[config.mk]
export PLATFORM = asap7
export DESIGN_NAME = uart_byte_display_mux_flat
export DESIGN_NICKNAME = d
export VERILOG_FILES = /design/src/rtl/uart_byte_display_mux_if.sv /design/src/rtl/uart_byte_display_mux.sv /design/src/flat_wrapper.sv
export SDC_FILE = /design/constraint.sdc
export NUM_CORES = 1
export LEC_CHECK = 0
export ABC_CLOCK_PERIOD_IN_PS = 175
export BUFFER_PORTS_ARGS = -buffer_cell BUFx4_ASAP7_75t_R
export CORE_ASPECT_RATIO = 2
export CORE_MARGIN = 1
export CORE_UTILIZATION = 54
export CORNER = BC
export CTS_CLUSTER_DIAMETER = 10
export DETAILED_ROUTE_END_ITERATION = 6
export PLACE_DENSITY = 0.81
export SLEW_MARGIN = 20
export SYNTH_ARGS = -nofsm -noshare
export SYNTH_HDL_FRONTEND = slang
export SYNTH_SLANG_ARGS = --single-unit
[constraint.sdc]
# times in ps, capacitances in fF
create_clock -name clk -period 175 [get_ports clk]
set_input_delay 17.5 -clock clk [delete_from_list [all_inputs] [get_ports clk]]
set_output_delay 17.5 -clock clk [all_outputs]
set_load 5 [all_outputs]
[src/rtl/uart_byte_display_mux_if.sv]
// Receive/display bundle between the UART receiver, the digit scanner and the
// 7-segment decoder. The master side supplies bytes and reads the display outputs.
interface uart_byte_display_mux_if;
   logic [7:0] rx_data;
   logic       rx_valid;
   logic       busy;
   logic       overrun;
   logic [7:0] value_out;
   logic [3:0] digit_out;
   logic [2:0] digit_sel;

   modport master (
      output rx_data, rx_valid,
      input  busy, overrun, value_out, digit_out, digit_sel
   );

   modport slave (
      input  rx_data, rx_valid,
      output busy, overrun, value_out, digit_out, digit_sel
   );
endinterface

[src/rtl/uart_byte_display_mux.sv]
// Byte-to-BCD display front end: double-dabble conversion, one-deep byte buffer
// and a 3-digit scan. Define DISPLAY_LZB_EN for leading-zero blanking.
module uart_byte_display_mux #(
   parameter int unsigned REFRESH_DIV = 50000
) (
   input logic                    clk,
   input logic                    rst,
   uart_byte_display_mux_if.slave bus
);

   localparam int unsigned CNT_W = (REFRESH_DIV > 2) ? $clog2(REFRESH_DIV) : 1;

   typedef enum logic [1:0] {
      ST_IDLE    = 2'd0,
      ST_CONVERT = 2'd1,
      ST_LOAD    = 2'd2
   } state_e;

   state_e      state_q, state_d;
   logic [7:0]  shift_q, shift_d;
   logic [7:0]  src_q, src_d;
   logic [11:0] bcd_q, bcd_d;
   logic [2:0]  bit_cnt_q, bit_cnt_d;
   logic [7:0]  pend_q, pend_d;
   logic        pend_vld_q, pend_vld_d;
   logic        overrun_q, overrun_d;
   logic [11:0] disp_q, disp_d;
   logic [7:0]  value_q, value_d;

   logic        start;
   logic [7:0]  start_byte;
   logic [11:0] bcd_adj;

   logic [CNT_W-1:0] refresh_q, refresh_d;
   logic [1:0]       scan_idx_q, scan_idx_d;

   // Double-dabble correction: every nibble of 5 or more gets 3 added before the shift.
   function automatic logic [11:0] add3(input logic [11:0] b);
      logic [11:0] r;
      r = b;
      for (int i = 0; i < 3; i++) begin
         if (b[4*i +: 4] >= 4'd5) begin
            r[4*i +: 4] = b[4*i +: 4] + 4'd3;
         end
      end
      return r;
   endfunction

   // NOTE: every always_comb output gets a default first, so no path can infer a latch.
   always_comb begin
      state_d    = state_q;
      shift_d    = shift_q;
      src_d      = src_q;
      bcd_d      = bcd_q;
      bit_cnt_d  = bit_cnt_q;
      pend_d     = pend_q;
      pend_vld_d = pend_vld_q;
      overrun_d  = 1'b0;
      disp_d     = disp_q;
      value_d    = value_q;
      start      = 1'b0;
      start_byte = 8'd0;
      bcd_adj    = add3(bcd_q);

      unique case (state_q)
         ST_IDLE: begin
            if (bus.rx_valid) begin
               start      = 1'b1;
               start_byte = bus.rx_data;
            end
         end

         ST_CONVERT: begin
            // Hundreds never exceeds 2 for an 8-bit input, so bit 11 can be dropped.
            {bcd_d, shift_d} = {bcd_adj[10:0], shift_q, 1'b0};
            bit_cnt_d        = bit_cnt_q + 3'd1;
            if (bit_cnt_q == 3'd7) begin
               state_d = ST_LOAD;
            end
            if (bus.rx_valid) begin
               pend_d     = bus.rx_data;
               pend_vld_d = 1'b1;
               overrun_d  = pend_vld_q;
            end
         end

         ST_LOAD: begin
            disp_d  = bcd_q;
            value_d = src_q;
            if (bus.rx_valid) begin
               start      = 1'b1;
               start_byte = bus.rx_data;
               pend_vld_d = 1'b0;
            end else if (pend_vld_q) begin
               start      = 1'b1;
               start_byte = pend_q;
               pend_vld_d = 1'b0;
            end else begin
               state_d = ST_IDLE;
            end
         end

         default: begin
            state_d = ST_IDLE;
         end
      endcase

      if (start) begin
         shift_d   = start_byte;
         src_d     = start_byte;
         bcd_d     = 12'd0;
         bit_cnt_d = 3'd0;
         state_d   = ST_CONVERT;
      end
   end

   // NOTE: sequential state uses <= so every register updates from pre-edge values.
   always_ff @(posedge clk) begin
      if (rst) begin
         state_q    <= ST_IDLE;
         pend_vld_q <= 1'b0;
         overrun_q  <= 1'b0;
         disp_q     <= 12'd0;
         value_q    <= 8'd0;
      end else begin
         state_q    <= state_d;
         pend_vld_q <= pend_vld_d;
         overrun_q  <= overrun_d;
         disp_q     <= disp_d;
         value_q    <= value_d;
      end
   end

   // NOTE: pure datapath registers carry no reset; they are always loaded before use.
   always_ff @(posedge clk) begin
      shift_q   <= shift_d;
      src_q     <= src_d;
      bcd_q     <= bcd_d;
      bit_cnt_q <= bit_cnt_d;
      pend_q    <= pend_d;
   end

   // Free-running scan, independent of the conversion FSM.
   always_comb begin
      refresh_d  = refresh_q + CNT_W'(1);
      scan_idx_d = scan_idx_q;
      if (refresh_q == CNT_W'(REFRESH_DIV - 1)) begin
         refresh_d  = '0;
         scan_idx_d = (scan_idx_q == 2'd2) ? 2'd0 : scan_idx_q + 2'd1;
      end
   end

   always_ff @(posedge clk) begin
      if (rst) begin
         refresh_q  <= '0;
         scan_idx_q <= 2'd0;
      end else begin
         refresh_q  <= refresh_d;
         scan_idx_q <= scan_idx_d;
      end
   end

   always_comb begin
      bus.digit_out = 4'd0;
      bus.digit_sel = 3'b111;
      unique case (scan_idx_q)
         2'd0: begin
            bus.digit_out = disp_q[3:0];
            bus.digit_sel = 3'b110;
         end
         2'd1: begin
            bus.digit_out = disp_q[7:4];
`ifdef DISPLAY_LZB_EN
            bus.digit_sel = (disp_q[11:4] == 8'd0) ? 3'b111 : 3'b101;
`else
            bus.digit_sel = 3'b101;
`endif
         end
         2'd2: begin
            bus.digit_out = disp_q[11:8];
`ifdef DISPLAY_LZB_EN
            bus.digit_sel = (disp_q[11:8] == 4'd0) ? 3'b111 : 3'b011;
`else
            bus.digit_sel = 3'b011;
`endif
         end
         default: begin
            bus.digit_out = 4'd0;
            bus.digit_sel = 3'b111;
         end
      endcase
   end

   assign bus.busy      = (state_q != ST_IDLE);
   assign bus.overrun   = overrun_q;
   assign bus.value_out = value_q;

endmodule

[src/flat_wrapper.sv]
// flat-port wrapper written by rule: the top's interface ports become plain ports
module uart_byte_display_mux_flat 
#(
   parameter int unsigned REFRESH_DIV = 50000
)
  (clk, rst, bus_rx_data, bus_rx_valid, bus_busy, bus_overrun, bus_value_out, bus_digit_out, bus_digit_sel);
  uart_byte_display_mux_if bus_i ();
  input logic clk;
  input logic rst;
  input wire logic [$bits(bus_i.rx_data)-1:0] bus_rx_data;
  input wire logic [$bits(bus_i.rx_valid)-1:0] bus_rx_valid;
  output wire logic [$bits(bus_i.busy)-1:0] bus_busy;
  output wire logic [$bits(bus_i.overrun)-1:0] bus_overrun;
  output wire logic [$bits(bus_i.value_out)-1:0] bus_value_out;
  output wire logic [$bits(bus_i.digit_out)-1:0] bus_digit_out;
  output wire logic [$bits(bus_i.digit_sel)-1:0] bus_digit_sel;
  assign bus_i.rx_data = bus_rx_data;
  assign bus_i.rx_valid = bus_rx_valid;
  assign bus_busy = bus_i.busy;
  assign bus_overrun = bus_i.overrun;
  assign bus_value_out = bus_i.value_out;
  assign bus_digit_out = bus_i.digit_out;
  assign bus_digit_sel = bus_i.digit_sel;
  uart_byte_display_mux #(.REFRESH_DIV(REFRESH_DIV)) u_core (.clk(clk), .rst(rst), .bus(bus_i));
endmodule
[asap7_excerpts/config.mk]
# Some lines of asap7/config.mk
# The design's config.mk overrides what is set with ?=.
export DONT_USE_CELLS          = *x1p*_ASAP7* *xp*_ASAP7*
export DONT_USE_CELLS          += SDF* ICG*
export IO_PLACER_H             ?= M4
export IO_PLACER_V             ?= M5
export PLACE_DENSITY ?= 0.60
export MIN_ROUTING_LAYER       ?= M2
export MIN_CLK_ROUTING_LAYER   ?= M4
export MAX_ROUTING_LAYER       ?= M7
[asap7_excerpts/tech.lef]
# Some lines of asap7/lef/asap7_tech_1x_201209.lef
LAYER M1
  TYPE ROUTING ;
  DIRECTION VERTICAL ;
  PITCH 0.036 ;
  WIDTH 0.018 ;
END M1
LAYER M2
  TYPE ROUTING ;
  DIRECTION HORIZONTAL ;
  WIDTH 0.018 ;
  PITCH 0.045 0.036 ;
END M2
LAYER M3
  TYPE ROUTING ;
  DIRECTION VERTICAL ;
  PITCH 0.036 ;
  WIDTH 0.018 ;
END M3
LAYER M4
  TYPE ROUTING ;
  DIRECTION HORIZONTAL ;
  PITCH 0.048 ;
  WIDTH 0.024 ;
END M4
LAYER M5
  TYPE ROUTING ;
  DIRECTION VERTICAL ;
  PITCH 0.048 ;
  WIDTH 0.024 ;
END M5
LAYER M6
  TYPE ROUTING ;
  DIRECTION HORIZONTAL ;
  PITCH 0.064 ;
  WIDTH 0.032 ;
END M6
LAYER M7
  TYPE ROUTING ;
  DIRECTION VERTICAL ;
  PITCH 0.064 ;
  WIDTH 0.032 ;
  TYPE ROUTING ;
  DIRECTION VERTICAL ;
END M7
# Some lines of asap7/lef/asap7sc7p5t_28_R_1x_220121a.lef
SITE asap7sc7p5t
  CLASS CORE ;
  SIZE 0.054 BY 0.270 ;
END asap7sc7p5t
[asap7_excerpts/setRC.tcl]
# Some lines of asap7/setRC.tcl
# Resistance in kohm and capacitance in fF, per um of wire. Final timing uses extracted values instead.
set_layer_rc -layer M2 -resistance 4.62311E-02 -capacitance 1.84542E-01
set_layer_rc -layer M3 -resistance 3.63251E-02 -capacitance 1.53955E-01
set_layer_rc -layer M4 -resistance 2.03083E-02 -capacitance 1.89434E-01
set_layer_rc -layer M5 -resistance 1.93005E-02 -capacitance 1.71593E-01
set_layer_rc -layer M6 -resistance 1.18619E-02 -capacitance 1.76146E-01
set_layer_rc -layer M7 -resistance 1.25311E-02 -capacitance 1.47030E-01
set_wire_rc -signal -resistance 3.23151E-02 -capacitance 1.73323E-01
set_wire_rc -clock -resistance 5.13971E-02 -capacitance 1.44549E-01
[asap7_excerpts/cells.lib]
/* An excerpt, not the whole library; the values are those that the flow read. Cells: for some kinds
   of gate, the type with the most total area after synthesis of run 1. Some cells of the worst
   setup path after synthesis of run 1 are included. Delay tables are given for some arcs of that
   path. Of an arc's conditions, only those that set its delay on the path are kept. Further tables
   are examples, with their first few index points only. All files have the units and conditions of
   the first. Everything else is left out. */
/* asap7/lib/NLDM/asap7sc7p5t_OA_RVT_FF_nldm_211120.lib.gz */
library (asap7sc7p5t_OA_RVT_FF_nldm_211120) {
  delay_model : table_lookup;
  capacitive_load_unit (1,ff);
  leakage_power_unit : "1pW";
  time_unit : "1ps";
  voltage_unit : "1V";
  input_threshold_pct_fall : 50;
  input_threshold_pct_rise : 50;
  nom_temperature : 0;
  nom_voltage : 0.77;
  output_threshold_pct_fall : 50;
  output_threshold_pct_rise : 50;
  slew_lower_threshold_pct_fall : 10;
  slew_lower_threshold_pct_rise : 10;
  slew_upper_threshold_pct_fall : 90;
  slew_upper_threshold_pct_rise : 90;
  operating_conditions (PVT_0P77V_0C) {
    process : 1;
    temperature : 0;
    voltage : 0.77;
  }
  lu_table_template (delay_template_7x7_x1) {
    variable_1 : input_net_transition;
    variable_2 : total_output_net_capacitance;
  }
  cell (OA211x2_ASAP7_75t_R) {
    area : 0.11664;
    leakage_power () {
      value : 109.87;
    }
    pin (Y) {
      direction : output;
      function : "(A1 * B * C) + (A2 * B * C)";
      timing () {
        related_pin : "C";
        timing_sense : positive_unate;
        timing_type : combinational;
        when : "(A1 * A2 * B)";
        cell_fall (delay_template_7x7_x1) {
          index_1 ("5, 10, 20, 40, 80, 160, 320");
          index_2 ("1.44, 2.88, 5.76, 11.52, 23.04, 46.08, 92.16");
          values ( \
            "27.1437, 30.0481, 34.6625, 42.3958, 56.3538, 83.3534, 137.074", \
            "28.6706, 31.5883, 36.2155, 43.9349, 57.895, 84.929, 138.605", \
            "31.9513, 34.8739, 39.486, 47.2416, 61.2327, 88.2592, 141.959", \
            "39.046, 41.9706, 46.5695, 54.2892, 68.2576, 95.2904, 148.977", \
            "51.105, 54.2167, 59.0118, 66.8086, 80.8461, 107.709, 161.442", \
            "68.6112, 72.0345, 77.2663, 85.5249, 99.8177, 126.838, 180.398", \
            "94.7547, 98.6063, 104.514, 113.382, 128.08, 155.176, 208.584" \
          );
        }
      }
    }
    pin (A1) {
      direction : input;
      capacitance : 0.541166;
      rise_capacitance : 0.536639;
      fall_capacitance : 0.541166;
    }
    pin (A2) {
      direction : input;
      capacitance : 0.570419;
      rise_capacitance : 0.570067;
      fall_capacitance : 0.570419;
    }
    pin (B) {
      direction : input;
      capacitance : 0.437017;
      rise_capacitance : 0.437017;
      fall_capacitance : 0.430291;
    }
    pin (C) {
      direction : input;
      capacitance : 0.447261;
      rise_capacitance : 0.447261;
      fall_capacitance : 0.439142;
    }
  }
}
/* asap7/lib/NLDM/asap7sc7p5t_SIMPLE_RVT_FF_nldm_211120.lib.gz */
library (asap7sc7p5t_SIMPLE_RVT_FF_nldm_250407) {
  lu_table_template (delay_template_7x7) {
    variable_1 : input_net_transition;
    variable_2 : total_output_net_capacitance;
  }
  power_lut_template (power_template_7x7) {
    variable_1 : input_transition_time;
    variable_2 : total_output_net_capacitance;
  }
  cell (NAND2x1_ASAP7_75t_R) {
    area : 0.08748;
    cell_leakage_power : 73.0228;
    leakage_power () {
      value : 73.0228;
    }
    pin (Y) {
      direction : output;
      function : "(!A) + (!B)";
      internal_power () {
        related_pin : "B";
        rise_power (power_template_7x7) {
          index_1 ("5, 10");
          index_2 ("0.72, 1.44");
          values ( \
            "0.258992, 0.283162", \
            "0.236216, 0.257186" \
          );
        }
      }
    }
    pin (A) {
      direction : input;
      capacitance : 1.07898;
      rise_capacitance : 1.07898;
      fall_capacitance : 1.04531;
    }
    pin (B) {
      direction : input;
      capacitance : 1.08055;
      rise_capacitance : 1.07894;
      fall_capacitance : 1.08055;
    }
  }
  cell (OR4x2_ASAP7_75t_R) {
    area : 0.11664;
    pin (Y) {
      direction : output;
      function : "(A) + (B) + (C) + (D)";
      timing () {
        related_pin : "A";
        timing_sense : positive_unate;
        timing_type : combinational;
        cell_fall (delay_template_7x7) {
          index_1 ("5, 10, 20, 40, 80, 160, 320");
          index_2 ("1.44, 2.88, 5.76, 11.52, 23.04, 46.08, 92.16");
          values ( \
            "27.9119, 31.1941, 36.4404, 45.0127, 59.8455, 87.334, 141.021", \
            "28.9466, 32.2239, 37.4677, 46.0599, 60.8753, 88.3536, 142.063", \
            "31.5545, 34.8224, 40.0703, 48.6542, 63.4762, 90.974, 144.673", \
            "37.1811, 40.4556, 45.665, 54.2559, 69.1126, 96.5948, 150.291", \
            "45.9979, 49.3401, 54.6352, 63.3856, 78.4362, 106.023, 159.702", \
            "59.3138, 62.7514, 68.1628, 76.8966, 91.9542, 119.732, 173.719", \
            "79.8434, 83.5457, 89.3752, 98.5096, 113.679, 141.357, 195.274" \
          );
        }
      }
    }
    pin (A) {
      direction : input;
      capacitance : 0.656953;
      rise_capacitance : 0.656953;
      fall_capacitance : 0.655805;
    }
    pin (B) {
      direction : input;
      capacitance : 0.61397;
      rise_capacitance : 0.602273;
      fall_capacitance : 0.61397;
    }
    pin (C) {
      direction : input;
      capacitance : 0.611683;
      rise_capacitance : 0.599487;
      fall_capacitance : 0.611683;
    }
    pin (D) {
      direction : input;
      capacitance : 0.629715;
      rise_capacitance : 0.616013;
      fall_capacitance : 0.629715;
    }
  }
}
/* asap7/lib/NLDM/asap7sc7p5t_SEQ_RVT_FF_nldm_220123.lib */
library (asap7sc7p5t_SEQ_RVT_FF_nldm_220123) {
  lu_table_template (delay_template_7x7) {
    variable_1 : input_net_transition;
    variable_2 : total_output_net_capacitance;
  }
  power_lut_template (passive_power_template_7x1) {
    variable_1 : input_transition_time;
  }
  cell (DFFHQNx1_ASAP7_75t_R) {
    area : 0.2916;
    leakage_power () {
      value : 150.698;
    }
    pin (QN) {
      direction : output;
      function : "IQN";
      timing () {
        related_pin : "CLK";
        timing_sense : non_unate;
        timing_type : rising_edge;
        cell_fall (delay_template_7x7) {
          index_1 ("5, 10, 20, 40, 80, 160, 320");
          index_2 ("0.72, 1.44, 2.88, 5.76, 11.52, 23.04, 46.08");
          values ( \
            "32.221, 35.789, 41.5655, 50.4255, 65.2031, 92.4605, 145.878", \
            "33.746, 37.3171, 43.095, 51.954, 66.7169, 93.9906, 147.409", \
            "36.461, 40.0331, 45.8049, 54.6668, 69.46, 96.7046, 150.123", \
            "40.3932, 43.9543, 49.7248, 58.5865, 73.3693, 100.627, 154.045", \
            "45.564, 49.1282, 54.8955, 63.7651, 78.5317, 105.809, 159.231", \
            "52.3004, 55.8437, 61.6145, 70.4879, 85.2735, 112.537, 165.966", \
            "60.604, 64.1543, 69.9242, 78.7897, 93.5819, 120.861, 174.31" \
          );
        }
      }
    }
    pin (CLK) {
      direction : input;
      capacitance : 0.52201;
      rise_capacitance : 0.517449;
      fall_capacitance : 0.52201;
      internal_power () {
        when : "(!D * !QN)";
        fall_power (passive_power_template_7x1) {
          index_1 ("5, 10");
          values ( \
            "0.729938, 0.724046" \
          );
        }
      }
    }
    pin (D) {
      direction : input;
      capacitance : 0.62135;
      rise_capacitance : 0.62135;
      fall_capacitance : 0.619256;
    }
    ff (IQN,IQNN) {
      clocked_on : "CLK";
      next_state : "!D";
    }
  }
}
# The excerpt's cells in the synthesized netlist of run 1
# cell count area_um2
set synth_cells_by_type {}
lappend synth_cells_by_type {DFFHQNx1 81 23.620}
lappend synth_cells_by_type {NAND2x1 54 4.724}
lappend synth_cells_by_type {OA211x2 29 3.383}
lappend synth_cells_by_type {OR4x2 2 0.233}
lappend synth_cells_by_type {{other types (22)} 217 19.596}
lappend synth_cells_by_type {total 383 51.555}

# Worst setup path after synthesis of run 1, arc by arc
# No wires, ideal clock.
dict set report synth_path_start {
  path_kind {flip-flop to flip-flop}
  launch_clock_arrival_ps 0.0
}
# cell arc edge_in_out input_transition_ps output_load_fF arc_delay_ps t_out_ps
set synth_path_arcs {}
lappend synth_path_arcs {DFFHQNx1 CLK->QN rise->fall 0.0 4.65 45.5 45.5}
lappend synth_path_arcs {OR4x2 A->Y fall->fall 33.0 5.60 43.4 88.9}
lappend synth_path_arcs {OR4x2 C->Y fall->fall 23.1 4.16 39.9 128.8}
lappend synth_path_arcs {OA21x2 A1->Y fall->fall 19.3 3.51 23.5 152.3}
lappend synth_path_arcs {OA211x2 C->Y fall->fall 13.7 0.62 28.2 180.5}
dict set report synth_path_end {
  t_arrival_ps 180.5
  t_required_ps 164.9
  setup_slack_ps -15.6
}

==> out/metrics.yaml, run 1 <==
status:
  outcome: "finished with violations"
  violations: "setup timing"
cts:
  cts_root_buffer: "BUFx4"
  clock_sinks: 81
  clk_pin_slew_ps: 20
  numCtsBuffers: 9
  cts_buffer_depth: 2
  cts_tree: "built"
  clock_latency_ps: 50
  htreeDepth: 3
setup_path:
  crit_arrival_ps: 176
  r2r-end: "u_core.refresh_q[8]$_SDFF_PP0_"
  critPathLaunchType: "flop"
  crit_type: "reg2out"
  r2r_cells: 5
  regToRegSetupSlack_ps: 3
  r2r-start: "u_core.refresh_q[0]$_SDFF_PP0_"
  worstPathMaxFanout: 5
  worstPathRequired_ps: 158
  setup.worst_path.end_class: "primary output"
die:
  std_cell_rows: 50
  core_um2: 92.58
  die_h_um: 15.82
  dieArea_um2: 140.9
  boundaryPins: 28
  initial_core_util: 0.5569
  die_w_um: 8.909
route:
  post-route-drc-count: 0
  dr_wl_m3_um: 487
  firstDrtPassIters: 4
  ant_nets: 0
  drt-m2-wl_um: 288
  wl_m4_um: 52
  top_layer_used: "M5"
  vias: 3510
  wl_um: 855
  wl_per_cell_um: 1.532
  drt_iter0_drc: 40
  avgViaCountPerCell: 6.290
timing:
  fin_worst_skew_ps: 4.000
  rsz0062_at_grt: "true"
  final_hold_viol_count: 0
  hold_ws_ps: 9.668
  worstMarginPinSlew_ps: 61.38
  min_period_ps: 193.5
  setup_violations: 7
  final_max_slew_viol_count: 0
  worst_slack_ps: -18.52
  period_share: 1.106
  timing.slew.headroom: 0.8082
  fmax_mhz: 5167
logic_synthesis:
  synth_area_um2: 51.56
  synth_top_area_share: 0.4581
  synth_cell_type_count: 26
  synth-seq-cells: 81
  synth_top_flop_cell: "DFFHQNx1"
  synth_cells: 383
  ys_seq_area_frac: 0.4581
  synth_area_leaders: "DFFHQNx1 (46%), NAND2x1 (9.2%), OA211x2 (6.6%)"
  yosys.area.top_type: "DFFHQNx1"
  synth_common_cells: "DFFHQNx1 (81), NAND2x1 (54), INVx1 (36), AO21x1 (33), OA211x2 (29)"
  async_flop_share: 0
  synth_nets: 394
  ys.warnings.count: 1
  yosysMostFrequentCell: "DFFHQNx1"
  synth_area_per_cell_um2: 0.1346
min_path:
  hold_class: "in2reg"
  hold_depth: 4
  hp-start: "bus_rx_valid"
  min_to: "u_core.bit_cnt_q[1]$_SDFFE_PP0P_"
power:
  power_density_mw_per_mm2: 24360
  p_leak_nw: 41.77
  peakVddDrop_mv: 5.758
place:
  dpl_cell_area_um2: 58.70
  io_buffers: 27
  dp_hpwl_um: 639.9
  gp_congestion: 0.5487
cells_and_area:
  area_growth_syn_to_layout_pct: 22.43
  diodes: 0
  fin_nets: 464
  layout-drive-gt1-share: 0.3734
  fill_cells: 467
  stdcell_area_um2: 63.12
global_route:
  grt_max_degree: 24
  grt_overflow: 0
  grt_pass1_wl_um: 1486
  track_usage: 0.08133
  grt_pass1_vias: 3549
run:
  cap_violations: 0
-- worst max-delay path, cell delays in order, from the launching register on --
cell and delay [ps]:
DFFHQNx2 45, BUFx6f 16, NAND2x1 6, OA211x2 26
AO21x1 19, BUFx6f 15
-- per-layer routing --
layer	track usage	vias to the layer above
M7	0	-
M1	-	1466
M4	0.02704	36
M2	0.1463	1870
M6	0	0
M3	0.1915	138
M5	0.02613	0
-- sequential cells by signal, summed over array words and instances (netlist names), 2 cells and up --
register and flops:
u_core.shift_q 8, u_core.bus.value_out 8, u_core.refresh_q 16, u_core.bcd_q 12, u_core.src_q 8, u_core.pend_q 8
u_core.disp_q 12, u_core.state_q 2, u_core.bit_cnt_q 3, u_core.scan_idx_q 2
-- logic make-up (layout without fill, tap and decap cells) --
family,after synthesis,count (layout),synth area share
flops,81,81,0.4581
simple gates,124,124,0.2175
compound gates,117,117,0.2455
xor+xnor,7,7,0.02178
buf+inv,54,129,0.05713
-- report_power, final --
part / total [mW] / leakage (nW) / internal [mW] / switching [mW]
clock: 0.517 / 1.67 / 0.230 / 0.288
sequential: 0.821 / 13.1 / 0.772 / 0.0488
combinational: 0.199 / 27.0 / 0.108 / 0.0906
total: 1.54 / 41.8 / 1.11 / 0.427
-- area by class of cell --
| cell class | instances | area, um^2 | area share |
|---|---|---|---|
| repair buffers | 76 | 7.217 | 0.1143 |
| clock inverters | 6 | 1.268 | 0.02010 |
| inverters | 37 | 1.648 | 0.02610 |
| flip-flops and latches | 81 | 23.66 | 0.3749 |
| well taps | 100 | 2.916 | 0.04620 |
| multi-input cells | 248 | 25.05 | 0.3969 |
| clock buffers | 10 | 1.356 | 0.02148 |
-- worst max-delay path by stage --
stage                                      end  depth (start not counted)                              start  slack (ps)
2_1_floorplan  u_core.refresh_q[11]$_SDFF_PP0_                          5     u_core.refresh_q[0]$_SDFF_PP0_         -14
3_3_place_gp    u_core.refresh_q[8]$_SDFF_PP0_                          5     u_core.refresh_q[0]$_SDFF_PP0_           3
3_5_place_dp    u_core.refresh_q[8]$_SDFF_PP0_                          5     u_core.refresh_q[0]$_SDFF_PP0_         0.3
4_1_cts                       bus_digit_out[2]                          5  u_core.scan_idx_q[1]$_SDFFE_PP0P_         -19
5_1_grt                       bus_digit_out[2]                          5  u_core.scan_idx_q[1]$_SDFFE_PP0P_         -24
6_report                      bus_digit_out[2]                          5  u_core.scan_idx_q[1]$_SDFFE_PP0P_         -19
-- cell usage in the layout (no fill, tap or decap), types with 2 or more instances in the layout --
cell type,netlist,routed
OR3x1,16,16
XOR2x2,3,3
OR5x1,2,2
XNOR2x2,4,4
INVx1,36,35
AND2x2,11,11
NOR2x1,11,11
BUFx6f,1,9
AOI22x1,7,7
OAI21x1,20,20
NAND2x1,54,53
OR4x1,6,6
DFFHQNx1,81,78
INVx2,1,2
OA211x2,29,29
INVx6,0,2
AO21x1,33,33
BUFx4,0,32
CKINVDCx5p33,0,3
DFFHQNx2,0,3
BUFx3,0,24
AND4x1,6,6
OR4x2,2,2
OA21x2,20,20
BUFx2,16,20
AND3x1,11,11
OR2x2,4,4
AO32x1,6,6
-- repair_timing --
action                                  in CTS  in global routing
pin swaps                                    0                  3
hold endpoints to repair                    15                  0
hold buffers                                19                  0
endpoints found under the setup margin       7                 12
resized for setup                            9                  0
setup buffers                                2                  0
-- metrics by stage --
| step | setup WS, ps | power (mW) | util | TNS, ps | instances |
|---|---|---|---|---|---|
| floorplan | -14.17 | 1.001 | - | -151.0 | 383 |
| global placement | 2.875 | 1.035 | 0.6340 | 0 | 521 |
| detailed placement | 0.2734 | 1.038 | 0.6340 | 0 | 521 |
| CTS | -18.64 | 1.542 | 0.6817 | -103.2 | 558 |
| global route | -24.22 | 1.575 | 0.6817 | -141.6 | 558 |
| finish | -18.52 | 1.537 | 0.6817 | -101.0 | 558 |
No activity file was read; power rests on OpenSTA's default activity.
==> run 2: changes to the inputs <==
Settings changed: ABC_CLOCK_PERIOD_IN_PS 175 to 160.
Clock period 175 ps to 160 ps, I/O delays scaled along.
==> out/metrics.yaml, run 2 (synthesis results as in run 1) <==
status:
  outcome: "finished with violations"
  violations: "setup timing"
cells_and_area:
  final_common_cell: "DFFHQNx1"
  multi_input_area_um2: 25.47  # +1.7%
  area_growth_syn_to_layout_pct: 25.31
  largest-register: "u_core.refresh_q"
  largest_reg_flops: 16  # unchanged
  diodes: 0  # unchanged
  seq_area_um2: 23.66  # unchanged
  layout-drive-gt1-share: 0.4034  # +0.03000
  post-route-util: 0.6978  # +0.01606
  final_cells: 576  # +3.2%
  top_regs: "u_core.refresh_q: 16 flops, u_core.bcd_q: 12 flops, u_core.disp_q: 12 flops"
  layout_common_cells: "DFFHQNx1 (78), NAND2x1 (52), BUFx3 (38)"
  fill_cells: 451  # -3.4%
  fin_nets: 482  # +3.9%
setup_path:
  crit_type: "reg2out"
  path_cells: "BUFx6f -> NAND2x1 -> OA211x2 -> AO21x1 -> BUFx6f"
  cp_slowest_cell: "DFFHQNx2"
  cp.depth: 5  # unchanged
  r2r_cells: 5  # unchanged
  setup.worst_path.end_class: "primary output"
  worstPathMaxFanout: 5  # unchanged
  critPathLaunchType: "flop"
  cp-endpoint: "bus_digit_out[2]"
  cp_num_buf_inv: 2  # unchanged
  r2r-end: "u_core.refresh_q[8]$_SDFF_PP0_"
  startpoint: "u_core.scan_idx_q[1]$_SDFFE_PP0P_"
  r2r-start: "u_core.refresh_q[0]$_SDFF_PP0_"
  worstPathRequired_ps: 144  # -14 ps
  regToRegSetupSlack_ps: -14  # -17 ps
  crit_top_cell: "BUFx6f"
  crit_path_max_incr_delay_ps: 45  # about the same
  crit_arrival_ps: 175  # about the same
  cpLargestDelayFamily: "flip-flops"
route:
  wl_um: 906  # +6.0%
  vias: 3549  # +1.1%
  ant_nets: 0  # unchanged
  avgViaCountPerCell: 6.161  # -2.0%
  wl_per_cell_um: 1.573  # +2.7%
  drt_iter0_drc: 58  # +45%
  post-route-drc-count: 0  # unchanged
  firstDrtPassIters: 4  # unchanged
place:
  dp_cells: 535  # +2.7%
  dp_hpwl_um: 672.6  # +5.1%
  gp_congestion: 0.5421  # -1.2%
  pre_cts_slack_ps: -12.89  # -13.16 ps
  io_buffers: 27  # unchanged
die:
  dieArea_um2: 140.9  # unchanged
  std_cell_rows: 50  # unchanged
  core_um2: 92.58  # unchanged
  initial_core_util: 0.5569  # unchanged
  die_w_um: 8.909  # unchanged
  die_h_um: 15.82  # unchanged
  boundaryPins: 28  # unchanged
timing:
  hold_ws_ps: 7.669  # -1.999 ps
  setup_violations: 23  # +16
  final_max_slew_viol_count: 0  # unchanged
  fmax_mhz: 5232
  rsz0062_at_grt: "true"
  worstMarginPinSlew_ps: 59.12  # -2.262 ps
  min_period_ps: 191.1
  worst_slack_ps: -31.15  # -12.62 ps
  timing.slew.headroom: 0.8152  # +0.007067
  period_share: 1.195
  final_hold_viol_count: 0  # unchanged
  fin_worst_skew_ps: 3.573  # -0.4265 ps
cts:
  clock_sinks: 81  # unchanged
  cts_root_buffer: "BUFx4"
  cts_tree: "built"
  numCtsBuffers: 9  # unchanged
  clk_pin_slew_ps: 20  # about the same
  htreeDepth: 3  # unchanged
  clock_latency_ps: 49  # about the same
  cts_buffer_depth: 2  # unchanged
power:
  peakVddDrop_mv: 6.815  # +18%
  power_density_mw_per_mm2: 24990  # +2.6%
  power_mw: 1.615  # +5.0%
  p_leak_nw: 44.64  # +6.9%
global_route:
  grt_pass1_wl_um: 1521  # +2.4%
  grt_max_degree: 24  # unchanged
  grt_overflow: 0  # unchanged
  use_m4: 0.02644  # -0.0005942
  grt_pass1_vias: 3559  # +0.28%
  m2_usage: 0.1481  # +0.001822
  track_usage: 0.08489  # +0.003553
  grt-busiest-layer: "M3"
  grtUsagem3: 0.2058  # +0.01432
run:
  cap_violations: 0  # unchanged
min_path:
  hold_class: "in2reg"
-- run 2: per-layer routing --
layer	wire length, um	vias to the layer above
M1	-	1502
M2	296	1894
M3	530	123
M4	53	30
M5	26	0
M6	0	0
M7	0	-
-- run 2: power by group --
group	switching (mW)	internal, mW	total (mW)
Clock	0.303	0.181	0.485
Sequential	0.0510	0.845	0.896
Combinational	0.106	0.128	0.234
-- run 2: worst min-delay path by stage --
stage	cells after the start	endpoint	slack, ps	startpoint
after global placement	2	u_core.scan_idx_q[0]$_SDFFE_PP0P_	33	rst
after global routing	4	u_core.bit_cnt_q[1]$_SDFFE_PP0P_	7	bus_rx_valid
after CTS	4	u_core.bit_cnt_q[1]$_SDFFE_PP0P_	7	bus_rx_valid
after floorplan	1	u_core.pend_q[0]$_DFFE_PP_	22	bus_rx_data[0]
after detailed placement	2	u_core.scan_idx_q[0]$_SDFFE_PP0P_	33	rst
final	4	u_core.bit_cnt_q[1]$_SDFFE_PP0P_	8	bus_rx_valid
-- run 2: worst min-delay path, stage by stage --
cell and delay [ps]:
BUFx4 17, OAI21x1 8, BUFx3 16, AND3x1 12
-- run 2: repair_timing --
item,CTS,global route
resized for setup,15,1
hold endpoints to repair,23,0
pin swaps,11,3
hold buffers,19,0
gates cloned,0,0
setup buffers,4,2
setup endpoints to repair,24,24
-- run 2: stage by stage --
step                setup TNS [ps]  cell area, um^2
finish                      -356.9            64.60
floorplan                   -386.8            52.12
CTS                         -335.4            64.41
detailed placement          -178.8            60.17
global placement            -149.0            60.17
global route                -432.8            64.60
-- run 2: area by class of cell --
cell class | instances | area share
clock buffers | 10 | 0.01602
clock inverters | 6 | 0.01286
inverters | 37 | 0.02550
multi-input cells | 248 | 0.3943
flip-flops and latches | 81 | 0.3663
well taps | 100 | 0.04514
repair buffers | 94 | 0.1399
==> run 3: changes to the inputs <==
Settings changed: CORE_UTILIZATION 54 to 55, CTS_BUF_LIST set to BUFx4_ASAP7_75t_R BUFx8_ASAP7_75t_R, PLACE_DENSITY 0.81 to 0.82.
==> out/metrics.yaml, run 3 (synthesis results as in run 1) <==
timing:
  worstMarginPinSlew_ps: 59.24  # +0.1221 ps
  min_period_ps: 190.9  # -0.2240 ps
  timing.slew.headroom: 0.8149  # about the same
  final_max_slew_viol_count: 0  # unchanged
  setup_tns_ps: -358.8  # -1.884 ps
  period_share: 1.193  # -0.001400
  final_hold_viol_count: 0  # unchanged
  hold_ws_ps: 10.25  # +2.578 ps
  rsz0062_at_grt: "true"
  worst_slack_ps: -30.92  # +0.2240 ps
  fmax_mhz: 5238  # +0.12%
  fin_worst_skew_ps: 3.142  # -0.4308 ps
  setup_violations: 23  # unchanged
cts:
  cts_tree: "built"
  clock_sinks: 81  # unchanged
  clk_pin_slew_ps: 19  # about the same
  clock_latency_ps: 48  # about the same
  cts_root_buffer: "BUFx4"
  htreeDepth: 3  # unchanged
  numCtsBuffers: 9  # unchanged
  cts_buffer_depth: 2  # unchanged
die:
  boundaryPins: 28  # unchanged
  die_h_um: 15.69  # -0.80%
  dieArea_um2: 138.8  # -1.5%
  initial_core_util: 0.5613  # +0.004419
  core_um2: 91.85  # -0.79%
  std_cell_rows: 50  # unchanged
  die_w_um: 8.846  # -0.71%
route:
  wl_per_cell_um: 1.540  # -2.1%
  ant_nets: 0  # unchanged
  drt_iter0_drc: 46  # -21%
  dr_wl_m3_um: 514  # -3.0%
  wl_um: 887  # -2.1%
  wl_m4_um: 46  # -13%
  drt-m2-wl_um: 296  # unchanged
  firstDrtPassIters: 4  # unchanged
  vias: 3567  # +0.51%
  post-route-drc-count: 0  # unchanged
  avgViaCountPerCell: 6.193  # +0.51%
power:
  peakVddDrop_mv: 6.365  # -6.6%
  p_leak_nw: 44.89  # +0.54%
  power_density_mw_per_mm2: 25220  # +0.92%
setup_path:
  worstPathMaxFanout: 5  # unchanged
  crit_type: "reg2out"
  setup.worst_path.end_class: "primary output"
  worstPathRequired_ps: 144  # about the same
  crit_arrival_ps: 175  # about the same
  critPathLaunchType: "flop"
cells_and_area:
  seq_area_um2: 23.66  # unchanged
  fin_nets: 482  # unchanged
  diodes: 0  # unchanged
  final_cells: 576  # unchanged
  layout_common_cells: "DFFHQNx1 (78), NAND2x1 (52), BUFx3 (37)"
  multi_input_area_um2: 25.41  # -0.23%
  area_growth_syn_to_layout_pct: 25.14
  fill_cells: 462  # +2.4%
  largest_reg_flops: 16  # unchanged
  final_common_cell: "DFFHQNx1"
  largest-register: "u_core.refresh_q"
  top_regs: "u_core.refresh_q: 16 flops, u_core.bcd_q: 12 flops, u_core.disp_q: 12 flops"
  layout-drive-gt1-share: 0.4034  # unchanged
global_route:
  grt_max_degree: 24  # unchanged
  grt_overflow: 0  # unchanged
  grt_pass1_wl_um: 1523  # +0.13%
  track_usage: 0.08392  # -0.0009634
  grt_pass1_vias: 3614  # +1.5%
run:
  cap_violations: 0  # unchanged
place:
  io_buffers: 27  # unchanged
  gp_congestion: 0.5676  # +4.7%
  dp_cells: 532  # -0.56%
  dp_hpwl_um: 653  # -2.9%
  pre_cts_slack_ps: -16.89  # -4.004 ps
status:
  outcome: "finished with violations"
  violations: "setup timing"
min_path:
  hold_class: "in2reg"
-- run 3: power breakdown --
group	switching (mW)	internal (mW)	leakage (nW)
Sequential	0.0527	0.846	13.1
Combinational	0.104	0.128	30.4
Clock	0.284	0.213	1.35
-- run 3: critical path, cell delays in order (launching register included) --
cell and delay, ps:
DFFHQNx2 45, BUFx6f 16, NAND2x1 6, OA211x2 26, AO21x1 19, BUFx6f 15
-- run 3: final timing paths --
check             cells after the start  slack [ps]                          endpoint                               from
hold / removal                        4          10  u_core.bit_cnt_q[1]$_SDFFE_PP0P_                       bus_rx_valid
setup / recovery                      5         -31                  bus_digit_out[2]  u_core.scan_idx_q[1]$_SDFFE_PP0P_
hold reg to reg                       1          35   u_core.shift_q[0]$_SDFFCE_PN0P_    u_core.shift_q[0]$_SDFFCE_PN0P_
setup reg to reg                      5         -14    u_core.refresh_q[1]$_SDFF_PP0_     u_core.refresh_q[0]$_SDFF_PP0_
-- run 3: what timing repair did --
item	4_1_cts	5_1_grt
endpoints found under the setup margin	24	36
endpoints found under the hold margin	15	0
pin swaps	9	6
hold buffers	19	0
setup buffers	7	1
resized for setup	15	4
cloned	1	0
-- run 3: area by class of cell --
cell class | count | share of cell area
repair buffers | 94 | 0.1410
clock buffers | 11 | 0.01966
flip-flops and latches | 81 | 0.3668
inverters | 37 | 0.02621
clock inverters | 5 | 0.007232
multi-input cells | 248 | 0.3939
well taps | 100 | 0.04520
-- run 3: layer usage --
metal,vias to the layer above,GRT usage,part of all wire
M1,1502,-,-
M2,1922,0.1528,0.33
M3,109,0.1959,0.58
M4,34,0.02157,0.052
M5,0,0.03166,0.034
M6,0,0,0
M7,-,0,0
-- run 3: through the flow --
stage | util | area [um^2] | power (mW)
floorplan | - | 52.12 | 1.101
global placement | 0.6522 | 59.91 | 1.135
detailed placement | 0.6522 | 59.91 | 1.139
CTS | 0.7008 | 64.37 | 1.631
global route | 0.7024 | 64.52 | 1.665
finish | 0.7024 | 64.52 | 1.627
